--- config.mk ---
export PLATFORM = asap7
export DESIGN_NAME = ar_tag_allocator_flat
export DESIGN_NICKNAME = d
export VERILOG_FILES = /design/src/rtl/rob_pkg.sv /design/src/rtl/axi_ar_if.sv /design/src/rtl/tag_free_list.sv /design/src/rtl/ar_tag_allocator.sv /design/src/flat_wrapper.sv
export SDC_FILE = /design/constraint.sdc
export NUM_CORES = 1
export LEC_CHECK = 0
export BUFFER_PORTS_ARGS = -buffer_cell BUFx4_ASAP7_75t_R
export CAP_MARGIN = 0
export CORE_ASPECT_RATIO = 1.75
export CORE_MARGIN = 1
export CORE_UTILIZATION = 40
export CORNER = WC
export CTS_CLUSTER_DIAMETER = 30
export DETAILED_ROUTE_END_ITERATION = 12
export RECOVER_POWER = 25
export SETUP_SLACK_MARGIN = 40.0
export SLEW_MARGIN = 20
export SYNTH_ARGS = -nofsm -noshare
export SYNTH_HDL_FRONTEND = slang
export SYNTH_SLANG_ARGS = --single-unit
--- constraint.sdc ---
# times in ps, capacitances in fF
create_clock -name clk -period 1520 [get_ports clk]
set_input_delay 152 -clock clk [delete_from_list [all_inputs] [get_ports clk]]
set_output_delay 152 -clock clk [all_outputs]
set_load 0.5 [all_outputs]
--- src/rtl/rob_pkg.sv ---
// Shared read-reorder types: tag type, tag count and the tagged AR request layout.
package rob_pkg;

  localparam int unsigned AR_ID_WIDTH   = 4;
  localparam int unsigned AR_ADDR_WIDTH = 32;
  localparam int unsigned AR_LEN_WIDTH  = 8;
  localparam int unsigned AR_TAG_WIDTH  = 4;
  localparam int unsigned NUM_TAGS      = 2 ** AR_TAG_WIDTH;

  typedef logic [AR_TAG_WIDTH-1:0] tag_t;

  typedef struct packed {
    logic [AR_ID_WIDTH-1:0]   id;
    logic [AR_ADDR_WIDTH-1:0] addr;
    logic [AR_LEN_WIDTH-1:0]  len;
    logic [2:0]               size;
    logic [1:0]               burst;
    logic [3:0]               qos;
    tag_t                     tagid;
  } ar_req_t;

endpackage

--- src/rtl/axi_ar_if.sv ---
// AXI read-address channel bundle extended with a reorder tag.
interface axi_ar_if #(
  parameter int unsigned ID_WIDTH   = 4,
  parameter int unsigned ADDR_WIDTH = 32,
  parameter int unsigned LEN_WIDTH  = 8,
  parameter int unsigned TAG_WIDTH  = 4
);
  logic                  valid;
  logic                  ready;
  logic [ID_WIDTH-1:0]   id;
  logic [ADDR_WIDTH-1:0] addr;
  logic [LEN_WIDTH-1:0]  len;
  logic [2:0]            size;
  logic [1:0]            burst;
  logic [3:0]            qos;
  logic [TAG_WIDTH-1:0]  tagid;

  modport master (output valid, id, addr, len, size, burst, qos, tagid, input ready);
  modport slave  (input valid, id, addr, len, size, burst, qos, tagid, output ready);
endinterface

--- src/rtl/tag_free_list.sv ---
// Busy vector with lowest-free-index allocation, release and a busy-tag count.
module tag_free_list #(
  parameter int unsigned TAG_WIDTH = 4
) (
  input  logic                 clk,
  input  logic                 rst,
  input  logic                 alloc,
  output logic [TAG_WIDTH-1:0] alloc_tag,
  output logic                 any_free,
  input  logic                 rel_valid,
  input  logic [TAG_WIDTH-1:0] rel_tag,
  output logic                 rel_hit,
  output logic [TAG_WIDTH:0]   count
);
  localparam int Num = 2 ** TAG_WIDTH;

  logic [Num-1:0]     busy_q, busy_d;
  logic [TAG_WIDTH:0] count_q, count_d;

  // Scan from the top so the last hit wins: lowest free index.
  always_comb begin
    alloc_tag = '0;
    any_free  = 1'b0;
    for (int i = Num - 1; i >= 0; i--) begin
      if (!busy_q[i]) begin
        any_free  = 1'b1;
        alloc_tag = TAG_WIDTH'(i);
      end
    end
  end

  assign rel_hit = rel_valid && busy_q[rel_tag];

  // Allocation reads the registered vector, so a tag freed this cycle is never reissued here.
  always_comb begin
    busy_d = busy_q;
    if (rel_hit) busy_d[rel_tag] = 1'b0;
    if (alloc)   busy_d[alloc_tag] = 1'b1;
  end

  always_comb begin
    count_d = count_q;
    unique case ({alloc, rel_hit})
      2'b10:   count_d = count_q + 1'b1;
      2'b01:   count_d = count_q - 1'b1;
      default: count_d = count_q;
    endcase
  end

  always_ff @(posedge clk) begin
    if (rst) begin
      busy_q  <= '0;
      count_q <= '0;
    end else begin
      busy_q  <= busy_d;
      count_q <= count_d;
    end
  end

  assign count = count_q;
endmodule

--- src/rtl/ar_tag_allocator.sv ---
// Tags upstream AR requests with a free reorder tag and remembers each tag's ARID.
// Optional stall counter enabled by defining AR_TAG_ALLOCATOR_STATS_EN.
module ar_tag_allocator
  import rob_pkg::*;
#(
  parameter int unsigned ID_WIDTH   = AR_ID_WIDTH,
  parameter int unsigned ADDR_WIDTH = AR_ADDR_WIDTH,
  parameter int unsigned LEN_WIDTH  = AR_LEN_WIDTH,
  parameter int unsigned TAG_WIDTH  = AR_TAG_WIDTH
) (
  input  logic                 clk,
  input  logic                 rst,
  axi_ar_if.slave              in_if,
  axi_ar_if.master             out_if,
  input  logic                 rel_valid,
  input  logic [TAG_WIDTH-1:0] rel_tag,
  output logic [ID_WIDTH-1:0]  rel_id,
  output logic                 rel_err,
  output logic [TAG_WIDTH:0]   outstanding
`ifdef AR_TAG_ALLOCATOR_STATS_EN
  ,
  output logic [31:0]          stall_cnt
`endif
);
  localparam int unsigned TagCount = 2 ** TAG_WIDTH;

  logic                  any_free, in_ready, accept, rel_hit;
  logic [TAG_WIDTH-1:0]  alloc_tag;
  logic                  out_valid_q, rel_err_q;
  logic [ID_WIDTH-1:0]   out_id_q;
  logic [ADDR_WIDTH-1:0] out_addr_q;
  logic [LEN_WIDTH-1:0]  out_len_q;
  logic [2:0]            out_size_q;
  logic [1:0]            out_burst_q;
  logic [3:0]            out_qos_q;
  logic [TAG_WIDTH-1:0]  out_tag_q;
  logic [ID_WIDTH-1:0]   id_table [TagCount];

  assign in_ready    = any_free && (!out_valid_q || out_if.ready);
  assign accept      = in_if.valid && in_ready;
  assign in_if.ready = in_ready;

  tag_free_list #(
    .TAG_WIDTH (TAG_WIDTH)
  ) u_free_list (
    .clk       (clk),
    .rst       (rst),
    .alloc     (accept),
    .alloc_tag (alloc_tag),
    .any_free  (any_free),
    .rel_valid (rel_valid),
    .rel_tag   (rel_tag),
    .rel_hit   (rel_hit),
    .count     (outstanding)
  );

  always_ff @(posedge clk) begin
    if (rst) begin
      out_valid_q <= 1'b0;
      rel_err_q   <= 1'b0;
    end else begin
      rel_err_q <= rel_valid && !rel_hit;
      if (accept) begin
        out_valid_q <= 1'b1;
      end else if (out_if.ready) begin
        out_valid_q <= 1'b0;
      end
    end
  end

  // Payload and id table need no reset: they are only observed behind valid/busy.
  always_ff @(posedge clk) begin
    if (accept) begin
      out_id_q            <= in_if.id;
      out_addr_q          <= in_if.addr;
      out_len_q           <= in_if.len;
      out_size_q          <= in_if.size;
      out_burst_q         <= in_if.burst;
      out_qos_q           <= in_if.qos;
      out_tag_q           <= alloc_tag;
      id_table[alloc_tag] <= in_if.id;
    end
  end

  assign out_if.valid = out_valid_q;
  assign out_if.id    = out_id_q;
  assign out_if.addr  = out_addr_q;
  assign out_if.len   = out_len_q;
  assign out_if.size  = out_size_q;
  assign out_if.burst = out_burst_q;
  assign out_if.qos   = out_qos_q;
  assign out_if.tagid = out_tag_q;

  assign rel_id  = id_table[rel_tag];
  assign rel_err = rel_err_q;

`ifdef AR_TAG_ALLOCATOR_STATS_EN
  logic [31:0] stall_cnt_q;

  always_ff @(posedge clk) begin
    if (rst) begin
      stall_cnt_q <= '0;
    end else if (in_if.valid && !in_ready && (stall_cnt_q != '1)) begin
      stall_cnt_q <= stall_cnt_q + 32'd1;
    end
  end

  assign stall_cnt = stall_cnt_q;
`endif
endmodule

--- src/flat_wrapper.sv ---
// flat-port wrapper written by rule: the top's interface ports become plain ports
module ar_tag_allocator_flat import rob_pkg::*;
#(
  parameter int unsigned ID_WIDTH   = AR_ID_WIDTH,
  parameter int unsigned ADDR_WIDTH = AR_ADDR_WIDTH,
  parameter int unsigned LEN_WIDTH  = AR_LEN_WIDTH,
  parameter int unsigned TAG_WIDTH  = AR_TAG_WIDTH
)
  (clk, rst, rel_valid, rel_tag, rel_id, rel_err, outstanding, in_if_valid, in_if_id, in_if_addr, in_if_len, in_if_size, in_if_burst, in_if_qos, in_if_tagid, in_if_ready, out_if_valid, out_if_id, out_if_addr, out_if_len, out_if_size, out_if_burst, out_if_qos, out_if_tagid, out_if_ready);
  axi_ar_if #(.ID_WIDTH(ID_WIDTH), .ADDR_WIDTH(ADDR_WIDTH), .LEN_WIDTH(LEN_WIDTH), .TAG_WIDTH(TAG_WIDTH)) in_if_i ();
  axi_ar_if #(.ID_WIDTH(ID_WIDTH), .ADDR_WIDTH(ADDR_WIDTH), .LEN_WIDTH(LEN_WIDTH), .TAG_WIDTH(TAG_WIDTH)) out_if_i ();
  input  logic clk;
  input  logic rst;
  input  logic rel_valid;
  input  logic [TAG_WIDTH-1:0] rel_tag;
  output logic [ID_WIDTH-1:0] rel_id;
  output logic rel_err;
  output logic [TAG_WIDTH:0] outstanding;
  input wire logic [$bits(in_if_i.valid)-1:0] in_if_valid;
  input wire logic [$bits(in_if_i.id)-1:0] in_if_id;
  input wire logic [$bits(in_if_i.addr)-1:0] in_if_addr;
  input wire logic [$bits(in_if_i.len)-1:0] in_if_len;
  input wire logic [$bits(in_if_i.size)-1:0] in_if_size;
  input wire logic [$bits(in_if_i.burst)-1:0] in_if_burst;
  input wire logic [$bits(in_if_i.qos)-1:0] in_if_qos;
  input wire logic [$bits(in_if_i.tagid)-1:0] in_if_tagid;
  output wire logic [$bits(in_if_i.ready)-1:0] in_if_ready;
  output wire logic [$bits(out_if_i.valid)-1:0] out_if_valid;
  output wire logic [$bits(out_if_i.id)-1:0] out_if_id;
  output wire logic [$bits(out_if_i.addr)-1:0] out_if_addr;
  output wire logic [$bits(out_if_i.len)-1:0] out_if_len;
  output wire logic [$bits(out_if_i.size)-1:0] out_if_size;
  output wire logic [$bits(out_if_i.burst)-1:0] out_if_burst;
  output wire logic [$bits(out_if_i.qos)-1:0] out_if_qos;
  output wire logic [$bits(out_if_i.tagid)-1:0] out_if_tagid;
  input wire logic [$bits(out_if_i.ready)-1:0] out_if_ready;
  assign in_if_i.valid = in_if_valid;
  assign in_if_i.id = in_if_id;
  assign in_if_i.addr = in_if_addr;
  assign in_if_i.len = in_if_len;
  assign in_if_i.size = in_if_size;
  assign in_if_i.burst = in_if_burst;
  assign in_if_i.qos = in_if_qos;
  assign in_if_i.tagid = in_if_tagid;
  assign in_if_ready = in_if_i.ready;
  assign out_if_valid = out_if_i.valid;
  assign out_if_id = out_if_i.id;
  assign out_if_addr = out_if_i.addr;
  assign out_if_len = out_if_i.len;
  assign out_if_size = out_if_i.size;
  assign out_if_burst = out_if_i.burst;
  assign out_if_qos = out_if_i.qos;
  assign out_if_tagid = out_if_i.tagid;
  assign out_if_i.ready = out_if_ready;
  ar_tag_allocator #(.ID_WIDTH(ID_WIDTH), .ADDR_WIDTH(ADDR_WIDTH), .LEN_WIDTH(LEN_WIDTH), .TAG_WIDTH(TAG_WIDTH)) u_core (.clk(clk), .rst(rst), .in_if(in_if_i), .out_if(out_if_i), .rel_valid(rel_valid), .rel_tag(rel_tag), .rel_id(rel_id), .rel_err(rel_err), .outstanding(outstanding));
endmodule
* Yosys cells after proc, flatten, opt, wreduce, memory -nomap -nowiden
Memories as Yosys holds them, arrays and structs flattened.
Cells that the tools add are included.
W data, S select, Z words.
** Word-level totals
- Memory bits (writable) :: 64
- Bits of input ports :: 66
- Logic and storage cells :: 79
- Output and inout bits :: 69
- Memories kept :: 1
- Bits in registers :: 80
** Operators by class
- $add $sub $neg :: 2
- Mux-type cells :: 45
- Order comparisons :: 4
- Reduce and logical (&&, ||, !) cells :: 11
- Eq/ne operators :: 2
- Bitwise logic cells :: 3
** Memory list
- u_core.id_table :: depth 16, width 4, rd ports 1, clocked after Yosys merged registers in 0, write ports 1, line ar_tag_allocator.sv:37 : logic [ID_WIDTH-1:0] id_table [TagCount];
** Operators with widths (number)
- $mux W4 :: 16
- $mux W16 :: 2
- $mux W1 :: 23
- $and A16 B16 Y16 :: 1
- $not A16 Y16 :: 1
- $or A16 B16 Y16 :: 1
- $lt A4 B5 Y1 const B :: 2
- $pmux W5 S2 :: 1
- $demux W1 S4 :: 2
- $ge A4 B1 Y1 const B :: 2
- $logic_and A1 B1 Y1 :: 6
- $add A5 B1 Y5 const B :: 1
- $sub A5 B1 Y5 const B :: 1
- $bmux W1 S4 :: 1
- $reduce_bool A2 Y1 :: 2
- $eq A2 B1 Y1 const B :: 1
- $eq A2 B2 Y1 const B :: 1
- $logic_not A1 Y1 :: 2
- $logic_or A1 B1 Y1 :: 1

* Logic depth before layout (Yosys ltp)
Gate-level depths: netlist of the first run.
- Depth after elaboration :: 22
- Gate-level depth with buffers :: 15
- Mapped depth without buffers :: 13

* Hierarchy
A second synthesis of the first run with hierarchy kept.
** Second synthesis, totals
- Cells, all modules :: 808
- Area, all modules :: 101.316 µm²
** Modules (own cells, without submodules)
- ar_tag_allocator :: times used 1, cells each 606, area an instance 77.522 µm², sequential area each 35.867 µm²
- tag_free_list :: times used 1, cells each 202, area an instance 23.795 µm², sequential area each 6.124 µm²

* Worst setup path before layout of the first run
Ideal clock, no wire load.
- Path kind :: input to register
- Start :: in rel_tag[1]
- End :: reg u_core.u_free_list.count_q[2] (netlist: u_core.u_free_list.count[2])
- Setup time :: 27.3 ps
- Path slack :: 790.5 ps
- Buffers on the path :: 3
- Stages :: 15
- Arrival time :: 702.2 ps
- Data required time :: 1492.7 ps
- Cells stage by stage :: BUFx6f > BUFx4f > NAND2x1 > OA211x2 > AOI211x1 > AO211x2 > AO21x2 > INVx1 > FAx1 > INVx1 > FAx1 > INVx1 > AO21x1 > OA211x2 > BUFx3
** Between the ends
- Cells in the longest elaborated chain, start to end :: 5
- Elaborated cells on any way between the ends :: 7
- Classes of those cells :: eq/ne (2); mux (3); reduce/logical (2)
** Ends and longest elaborated chain
- start: declaration :: line flat_wrapper.sv:15 : input logic [TAG_WIDTH-1:0] rel_tag;
- $bmux W1 S4 * :: line tag_free_list.sv:32 : assign rel_hit = rel_valid && busy_q[rel_tag];
- $mux W1 (implied by the code) * :: line tag_free_list.sv:32
- $logic_and A1 B1 Y1 * :: line tag_free_list.sv:32
- $eq A2 B1 Y1 / $eq A2 B2 Y1 (equally long branches) :: line tag_free_list.sv:43 : unique case ({alloc, rel_hit})
- $pmux W5 S2 / $reduce_bool A2 Y1 (equally long branches)
- end signal: assignment :: line tag_free_list.sv:56 : count_q <= count_d;
- end: declaration :: line tag_free_list.sv:18 : logic [TAG_WIDTH:0] count_q, count_d;
Every way passes the cells marked *; elsewhere a longest branch is shown, timed or not. The select of a mux whose other input is x is not followed.
A chain may end at the register's enable or synchronous reset.

* Worst setup path after layout of the first run
- Start :: in rel_tag[1]
- End :: out rel_id[2]
** Between the ends
- Cells in the longest elaborated chain, start to end :: 1
** Ends and longest elaborated chain
- $mem_v2 Z16 W4
- end: declaration :: line flat_wrapper.sv:16 : output logic [ID_WIDTH-1:0] rel_id;
No other way between the ends.

==> flow_metrics.tcl, run 1 <==
set metrics [dict create \
    status "finished clean" \
    drv_cap 0 \
    first_global_vias 6657 \
    min-delay-start "rst" \
    clkSinkCount 144 \
    sw_frac_of_total 0.236 \
    syn_inst 824 \
    switchingPower_uw 57.0 \
    setup_violations 0 \
    dieArea_um2 321 \
    via_per_inst 6.74 \
    postPlaceCellArea_um2 114 \
    end_kind "output port" \
    critPathKind "primary input to output port" \
    core_um2 248 \
    dpl.hpwl_um 1710 \
    maxSlewHeadroom 0.240 \
    grt_usage 0.0931 \
    use_m2 0.185 \
    gp_congestion 0.573 \
    dieWidth_um 14.0 \
    path_max_fanout 44 \
    clk_path_buf_depth 2 \
    drive_gt1_frac 0.304 \
    min_to "u_core.u_free_list.busy_q[13]$_SDFF_PP0_" \
    ios 135 \
    multiInputGateArea_um2 48.6 \
    top_usage_layer "M3" \
    power.density_nw_per_um2 2010 \
    dp.cells 1055 \
    nNetsFinal 988 \
    p_leak_uw 1.45 \
    syn_nets 892 \
    worst_hold_path.num_cells 2 \
    clock_latency_ps 127 \
    synth_area_um2 100 \
    setup_tns_ps 0 \
    r2r_cells 12 \
    grt-ovfl-total 0 \
    grt_use_m3 0.205 \
    final_cell_area_um2 120 \
    worstSetupStartpointType "primary input" \
    ctsResizeCount 0 \
    synth_flop_cell "DFFHQNx1" \
    synth_warnings 1 \
    rsz0062_at_grt "no" \
    cts.htree.levels 4 \
    ys_seq_area_frac 0.418 \
    syn_avg_cell_area_um2 0.122 \
    r2r-start "u_core.u_free_list.busy_q[0]$_SDFF_PP0_" \
    fmax_mhz 1240 \
    clkTransAtPathRegs_ps 24 \
    final_core_util 0.484 \
    required_ps 1368 \
    start_util 0.405 \
    use_m4 0.0293 \
    peakVddDrop_uv 846 \
    worstHoldPathType "primary input to flop" \
    chipHeight_um 23.0 \
    cts_root_buf "BUFx4" \
    r2r_slack_ps 804 \
    worstPathArrival_ps 656 \
    num_vias 7319 \
    final-hold-violation-count 0 \
    min_period_over_period 0.532 \
    diodes 0 \
    post_drt_wl_per_cell_um 2.23 \
    numCtsBuffers 17 \
    grt_first_pass_wirelength_um 3670 \
    placement.io_buffers 130 \
    tightest_slew_ps 243 \
    instances_no_fill 1086 \
    min_period_ps 808 \
    ys_ff_latch 144 \
    regArea_um2 42.0 \
    cellInternalPower_uw 183 \
    hold_buffers 0 \
    drt_first_iter_violations 134 \
    pwr-share-seq 0.426 \
    p_comb_frac 0.172 \
    reg2reg_to "u_core.u_free_list.count[3]$_SDFFE_PP0P_" \
    num_rows 77 \
    drv_slew 0 \
    drc 0 \
    fill_cells 1377 \
    async_reset_ff_frac 0 \
    first_pass_iters 4 \
    grt_max_degree 58 \
    skew_ps 7.22 \
    cts_tree "built" \
    wl_um 2420 \
    postCtsSetupBuffers 0 \
    antenna_left 0 \
    clock_power_share 0.402 \
    ys_types 30 \
    syn2layout_area_growth_pct 19.7 \
]
kinds of logic (layout without fill, tap and decap cells):
| family | count (synthesis) | after routing | synth area share |
|---|---|---|---|
| AO/OA/AOI/OAI | 245 | 245 | 0.251 |
| AND/OR/NAND/NOR | 256 | 256 | 0.229 |
| buffers and inverters | 177 | 285 | 0.0970 |
| flip-flops | 144 | 144 | 0.418 |
| adder cells (fa/ha/maj) | 2 | 2 | 0.00407 |
cells in the final DEF, fill, tap and decap left out, types with 2 or more instances in the layout:
cell      Yosys  layout
DFFHQNx1    144     144
BUFx4         0     130
AO21x1      125     125
INVx1       119     119
NAND2x1      69      69
AND3x1       67      67
OA21x2       53      53
NOR2x1       43      43
OA211x2      35      35
OR3x1        25      25
BUFx10        0      16
AND2x2       14      15
AND4x1       14      14
OR2x2         9       9
OR4x1         8       8
AOI21x1       8       8
OAI21x1       7       7
AND5x1        5       5
INVx3         0       5
BUFx2        51       5
AO211x2       4       4
AOI221x1      4       4
BUFx24        0       4
AOI211x1      3       3
AOI22x1       3       3
FAx1          2       2
BUFx3         3       2
worst max-delay path: stages:
cell     delay [ps]
BUFx4            81
BUFx2           150
NAND2x1          26
OA211x2          63
OR3x1            53
AND3x1           29
AO21x1           34
BUFx4            40
sequential cells by signal (all words and copies together), names as in the netlist:
name and flops:
u_core.u_free_list.busy_q 16, u_core.out_if.qos 4, u_core.out_if.tagid 4, u_core.id_table 64, u_core.rel_err 1, u_core.out_if.len 8, u_core.out_if.id 4, u_core.out_if.burst 2
u_core.out_if.addr 32, u_core.out_if.valid 1, u_core.out_if.size 3, u_core.u_free_list.count 5
per-layer routing:
layer  routed length, µm  vias to the layer above
M1                     -                     2946
M7                     0                        -
M6                     0                        0
M5                    89                        0
M2                   893                     4006
M4                   145                       79
M3                  1290                      288
stage by stage:
stage / worst slack, ps / power (µW) / hold slack, ps
after floorplan: 791 / 133 / 75.0
after global placement: 606 / 147 / 77.4
after detailed placement: 596 / 147 / 78.2
after CTS: 717 / 243 / 58.0
after global routing: 696 / 249 / 55.6
final: 712 / 241 / 65.7
how the worst max path moves through the flow:
stage	slack (ps)	to	startpoint	cells past startpoint
finish	712	rel_id[2]	rel_tag[1]	8
global placement	606	u_core.u_free_list.count[3]$_SDFFE_PP0P_	rel_tag[1]	14
floorplan	791	u_core.u_free_list.count[2]$_SDFFE_PP0P_	rel_tag[1]	15
global route	696	rel_id[0]	rel_tag[1]	8
CTS	717	rel_id[2]	rel_tag[1]	8
detailed placement	596	u_core.u_free_list.count[3]$_SDFFE_PP0P_	rel_tag[1]	14
cells in the mapped netlist (all sizes together) (9+ instances only):
cell type	count	area share
BUF	58	0.045
DFFHQN	144	0.42
NAND2	69	0.060
OA21	53	0.054
AO21	126	0.11
OR2	9	0.0078
AND4	14	0.014
NOR2	43	0.037
OA211	35	0.041
OR3	25	0.022
AND2	15	0.014
INV	119	0.052
AND3	67	0.058
power by group through the flow:
stage | logic [µW] | clock network, µW | registers, µW
4_1_cts | 42.0 | 98.3 | 103
3_3_place_gp | 41.8 | 0 | 105
5_1_grt | 43.9 | 102 | 103
2_1_floorplan | 27.7 | 0 | 105
6_report | 41.6 | 96.8 | 103
3_5_place_dp | 41.8 | 0 | 105
area by class of cell:
cell class	count	share of cell area
clock inverters	8	0.00753
multi-input cells	503	0.404
inverters	119	0.0433
repair buffers	135	0.113
well taps	154	0.0374
clock buffers	23	0.0442
flip-flops and latches	144	0.350
Note: power is estimated with default switching activity, not from simulation.
==> run 2, diff against run 1 <==
Clock period 1520 ps to 720 ps, I/O delays scaled along.
==> run 2 against run 1 <==
- non-clock buffer count rose by 66
- sequential share of layout area fell by 1.4 points
- cell count rose by 6.2%
- die area did not move
- utilization rose by 2.0 points
- sequential power rose by 110%
- register-to-register slack got worse by 740 ps
- global-route usage rose by 0.054 points
- worst hold slack got worse by 58 ps
- final area rose by 4.2%
- total power rose by 110%
- sequential cell count did not move
- highest routed layer unchanged
==> flow_metrics.tcl, run 2 (same netlist as run 1, synthesis figures left out) <==
set metrics [dict create \
    power.density_nw_per_um2 4090 \
    syn2layout_area_growth_pct 24.7 \
    worstHoldPathType "primary input to flop" \
    final-hold-violation-count 0 \
    diodes 0 \
    mostFrequentLayoutCells "DFFHQNx1 (144), BUFx4 (132), AO21x1 (125)" \
    worstSetupStartpointType "flop" \
    fill_cells 1303 \
    dieArea_um2 321 \
    core_um2 248 \
    grt_first_pass_wirelength_um 3710 \
    via_per_inst 6.61 \
    post_drt_wl_per_cell_um 2.15 \
    end_kind "flop" \
    fmax_mhz 1530 \
    rsz0062_at_grt "no" \
    cp_slowest_cell "DFFHQNx1" \
    drv_slew 0 \
    p_leak_uw 1.52 \
    drv_cap 0 \
    cts.htree.levels 4 \
    num_vias 7626 \
    reg2reg_to "u_core.u_free_list.count[3]$_SDFFE_PP0P_" \
    dieWidth_um 14.0 \
    regMostFlops "u_core.id_table" \
    cts_tree "built" \
    grt_max_degree 58 \
    worstPathArrival_ps 759 \
    gp_congestion 0.591 \
    wl_um 2480 \
    drt-m2-wl_um 904 \
    grt_usage 0.0936 \
    required_ps 824 \
    largest_reg_flops 64 \
    slowest_delay_ps 107 \
    endpoint "u_core.u_free_list.count[3]$_SDFFE_PP0P_" \
    ios 135 \
    clk_path_buf_depth 2 \
    critPathLaunch "u_core.u_free_list.busy_q[2]$_SDFF_PP0_" \
    wl_m4_um 167 \
    numCtsBuffers 17 \
    grt-ovfl-total 0 \
    final_common_cell "DFFHQNx1" \
    r2r_slack_ps 65 \
    first_pass_iters 4 \
    first_global_vias 6846 \
    min_period_over_period 0.909 \
    drt_first_iter_violations 189 \
    maxSlewHeadroom 0.102 \
    status "finished clean" \
    num_rows 77 \
    min_period_ps 655 \
    peakVddDrop_uv 1620 \
    clock_latency_ps 127 \
    path_max_fanout 6 \
    m3WireLength_um 1310 \
    power.total_uw 512 \
    drive_gt1_frac 0.352 \
    dr.max_layer_used "M5" \
    path_cells "OR4x1, OR4x1, AND2x4, AO21x2, INVx2, FAx1, INVx1, FAx1, NAND2x1, AO21x1, AND4x1, AO21x1" \
    r2r-start "u_core.u_free_list.busy_q[2]$_SDFF_PP0_" \
    cts_root_buf "BUFx4" \
    critPathKind "flop to flop" \
    setup_violations 0 \
    clkTransAtPathRegs_ps 24 \
    start_util 0.405 \
    chipHeight_um 23.0 \
    nNetsFinal 1054 \
    setup_tns_ps 0 \
    tightest_slew_ps 287 \
    clkSinkCount 144 \
    dpl.hpwl_um 1760 \
    r2r_cells 12 \
    skew_ps 8.46 \
    antenna_left 0 \
    placement.io_buffers 130 \
    drc 0 \
]
==> run 2: cell types whose count changed in the layout (fill, tap and decap cells not counted), sizes merged <==
cell / previous run / this run
BUF: 158 / 226
INV: 126 / 125
==> run 2: timing repair <==
| action | 4_1_cts | 5_1_grt |
|---|---|---|
| hold buffers | 21 | 30 |
| hold endpoints to repair | 26 | 30 |
| gates resized for setup | 0 | 2 |
| setup buffers | 0 | 1 |
| endpoints found under the setup margin | 0 | 3 |
==> run 2: final cells by class <==
class / instances / area, µm² / share of cell area
Multi-Input combinational cell: 503 / 48.7 / 0.389
Sequential cell: 144 / 42.0 / 0.335
Timing Repair Buffer: 201 / 18.5 / 0.148
Clock buffer: 25 / 5.39 / 0.0431
Inverter: 119 / 5.22 / 0.0417
Tap cell: 154 / 4.49 / 0.0359
Clock inverter: 7 / 0.846 / 0.00676
==> run 2: how the worst min path moves through the flow <==
stage                                     start                                to  slack [ps]  depth (start not counted)
5_1_grt                            in_if_len[2]    u_core.out_if.len[2]$_DFFE_PP_         0.2                          3
3_3_place_gp   u_core.out_if.tagid[2]$_DFFE_PP_  u_core.out_if.tagid[2]$_DFFE_PP_          77                          1
6_report                           in_if_len[2]    u_core.out_if.len[2]$_DFFE_PP_           7                          3
2_1_floorplan  u_core.out_if.tagid[2]$_DFFE_PP_  u_core.out_if.tagid[2]$_DFFE_PP_          75                          1
4_1_cts                          in_if_addr[22]  u_core.out_if.addr[22]$_DFFE_PP_        0.02                          3
3_5_place_dp   u_core.out_if.tagid[2]$_DFFE_PP_  u_core.out_if.tagid[2]$_DFFE_PP_          79                          1
==> run 2: power breakdown <==
group          switching [µW]  total (µW)  internal, µW
clock                    76.6         204           127
combinational            37.9        92.0          53.1
sequential               7.54         216           208
total                     122         512           389
==> run 2: layer usage <==
metal / vias up / track usage
M3: 368 / 0.206
M6: 0 / 0
M2: 4091 / 0.187
M7: - / 0
M4: 88 / 0.0281
M1: 3079 / -
M5: 0 / 0.0326
==> run 2: through the flow <==
stage | cell area [µm²] | util | hold slack, ps | worst slack [ps] | cells
floorplan | 100 | - | 75.0 | 52.3 | 824
global placement | 115 | 0.464 | 76.9 | 48.3 | 1069
detailed placement | 115 | 0.464 | 79.1 | 44.5 | 1069
CTS | 123 | 0.495 | 0.0152 | 52.2 | 1122
global route | 125 | 0.504 | 0.176 | 40.9 | 1153
finish | 125 | 0.504 | 7.48 | 65.4 | 1153
==> run 2: worst max-delay path: cells and delay by family (launching register included) <==
family | cells | cell delay [ps]
simple gates | 5 | 279
compound gates | 3 | 111
flops | 1 | 107
fa+ha+maj | 2 | 77
buf+inv | 2 | 57
==> run 3, diff against run 2 <==
Settings changed: ABC_AREA set to 1, CORE_UTILIZATION 40 to 30.
==> run 3 against run 2 <==
- count of clock-buffer cells in the layout up 5
- final area down 2.4%
- utilization shrank 13 points
- setup slack better by 19 ps
- critical endpoint is now in_if_ready
- via count is 9.8% lower
- non-clock buffer count shrank 58
- sequential share of layout area increased by 0.81 points
==> flow_metrics.tcl, run 3 <==
set metrics [dict create \
    wl_um 2290 \
    drive_gt1_frac 0.280 \
    tightest_slew_ps 226 \
    diodes 0 \
    min_period_ps 635 \
    min_period_over_period 0.882 \
    ios 135 \
    r2r_cells 13 \
    nNetsFinal 973 \
    required_ps 648 \
    slowest_delay_ps 107 \
    dpl.hpwl_um 1760 \
    first_pass_iters 2 \
    largest_reg_flops 64 \
    r2r_slack_ps 101 \
    setup_tns_ps 0 \
    worstHoldPathType "primary input to flop" \
    cp_slowest_cell "BUFx3" \
    syn_avg_cell_area_um2 0.127 \
    setup_violations 0 \
    critPathKind "flop to output port" \
    postCtsSetupBuffers 0 \
    yosys-top-cells-count "INVx1 (163), DFFHQNx1 (144), AO21x1 (73)" \
    setup_ws_ps 84.7 \
    ys_ff_latch 144 \
    min_to "u_core.u_free_list.busy_q[9]$_SDFF_PP0_" \
    min-delay-start "rst" \
    ys_top_cells_by_area "DFFHQNx1 (42%), INVx1 (7.2%), OAI21x1 (7.2%), AO21x1 (6.4%), AND3x1 (5.2%)" \
    final_common_cell "INVx1" \
    chipHeight_um 26.1 \
    num_vias 6875 \
    cts_tree "built" \
    core_um2 326 \
    dieArea_um2 410 \
    status "finished clean" \
    synth_top_area_cell "DFFHQNx1" \
    rsz0062_at_grt "no" \
    dp.cells 1061 \
    worstSetupStartpointType "flop" \
    regMostFlops "u_core.id_table" \
    worstPathArrival_ps 563 \
    num_rows 88 \
    syn2layout_area_growth_pct 23.3 \
    cts.htree.levels 4 \
    fmax_mhz 1570 \
    synth_area_um2 99.2 \
    post_drt_wl_per_cell_um 2.09 \
    grt_max_degree 55 \
    first_global_vias 6616 \
    pre_cts_slack_ps 95.4 \
    numCtsBuffers 17 \
    start_util 0.304 \
    final-hold-violation-count 0 \
    antenna_left 0 \
    ys_types 31 \
    syn_inst 783 \
    via_per_inst 6.29 \
    crit_top_cell "NOR2x1" \
    clkTransAtPathRegs_ps 18 \
    peakVddDrop_uv 2020 \
    drc 0 \
    syn_nets 851 \
    synth_flop_cell "DFFHQNx1" \
    cts_root_buf "BUFx8" \
    p_leak_uw 1.51 \
    grt_usage 0.0699 \
    path_cells "NOR2x1, AND3x1, INVx1, NOR2x1, AOI21x1, BUFx3, BUFx4" \
    end_kind "output port" \
    placement.io_buffers 130 \
    async_reset_ff_frac 0 \
    drv_cap 0 \
    final_core_util 0.375 \
    synth_warnings 1 \
    path_max_fanout 54 \
    grt-ovfl-total 0 \
    drv_slew 0 \
    reg2reg_to "u_core.u_free_list.count[3]$_SDFFE_PP0P_" \
    clk_path_buf_depth 2 \
    clkSinkCount 144 \
    mostFrequentLayoutCells "INVx1 (162), DFFHQNx1 (144), BUFx4 (130)" \
    synth.most_common_cell "INVx1" \
    dieWidth_um 15.7 \
    ys_seq_area_frac 0.423 \
    instances_no_fill 1093 \
    fill_cells 1634 \
    power.total_uw 528 \
    worst_hold_path.num_cells 2 \
    power.density_nw_per_um2 4320 \
    drt_first_iter_violations 101 \
    synthDominantCellAreaShare 0.423 \
    clock_latency_ps 112 \
    maxSlewHeadroom 0.294 \
    r2r-start "u_core.u_free_list.busy_q[10]$_SDFF_PP0_" \
    grt_first_pass_wirelength_um 3520 \
    gp_congestion 0.545 \
    skew_ps 8.37 \
]
-- run 3: changes by cell type after synthesis, sizes merged, moves of 16 or more --
cell and change:
BUF -18, NOR2 -22, INV +48, OR3 -24, AO22 +27, OA211 -34, NAND2 -16, OAI21 +54
AO21 -53, AO221 +20, NAND3 +21
-- run 3: cell families after synthesis --
group	after synthesis	share of synthesized area
AOI/OAI and AO/OA	249	0.277
buffers and inverters	207	0.111
and+or+nand+nor	180	0.184
DFF	144	0.423
adders and majority gates	2	0.00412
xor gates and xnor gates	1	0.00162
-- run 3: how the worst max path moves through the flow --
stage	from	to
after floorplan	u_core.u_free_list.busy_q[2]$_SDFF_PP0_	u_core.u_free_list.count[3]$_SDFFE_PP0P_
after global placement	rel_tag[0]	u_core.u_free_list.count[3]$_SDFFE_PP0P_
after detailed placement	rel_tag[0]	u_core.u_free_list.count[3]$_SDFFE_PP0P_
after CTS	u_core.u_free_list.busy_q[10]$_SDFF_PP0_	in_if_ready
after global routing	u_core.u_free_list.busy_q[10]$_SDFF_PP0_	in_if_ready
final	u_core.u_free_list.busy_q[10]$_SDFF_PP0_	in_if_ready
-- run 3: power by group --
| part | switching, µW | internal, µW |
|---|---|---|
| Sequential | 5.34 | 207 |
| Clock | 78.4 | 158 |
| Combinational | 35.4 | 41.8 |
| Total | 119 | 407 |
-- run 3: per-layer routing --
layer | up-vias | global-route usage | wire length, µm
M1 | 2797 | - | -
M2 | 3721 | 0.132 | 820
M6 | 0 | 0 | 0
M4 | 66 | 0.0287 | 179
M7 | - | 0 | 0
M3 | 291 | 0.155 | 1220
M5 | 0 | 0.0237 | 70
-- run 3: metrics by stage --
step / hold slack, ps / area [µm²]
final: 10.5 / 122
after global routing: 8.02 / 122
after CTS: 7.41 / 122
after detailed placement: 77.4 / 115
after global placement: 76.5 / 115
after floorplan: 74.3 / 99.2
-- run 3: layout make-up --
class | count | area (µm²) | area share
multi-input combinational | 432 | 46.2 | 0.378
clock inverter | 1 | 0.102 | 0.000835
timing repair buffer | 143 | 14.3 | 0.117
clock buffer | 30 | 7.04 | 0.0576
sequential | 144 | 42.0 | 0.344
inverter | 167 | 7.48 | 0.0612
tap | 176 | 5.13 | 0.0420
-- run 3: worst max-delay path: cells and delay by family, from the launching register on --
kind	cells	cell delay, ps
AO/OA/AOI/OAI	1	25
buffers and inverters	3	216
flip-flops	1	99
AND/OR/NAND/NOR	3	100
-- run 3: repair_timing --
| item | in CTS | in global routing |
|---|---|---|
| hold buffers | 1 | 0 |
| gates resized for setup | 0 | 0 |
| endpoints found under the hold margin | 1 | 0 |
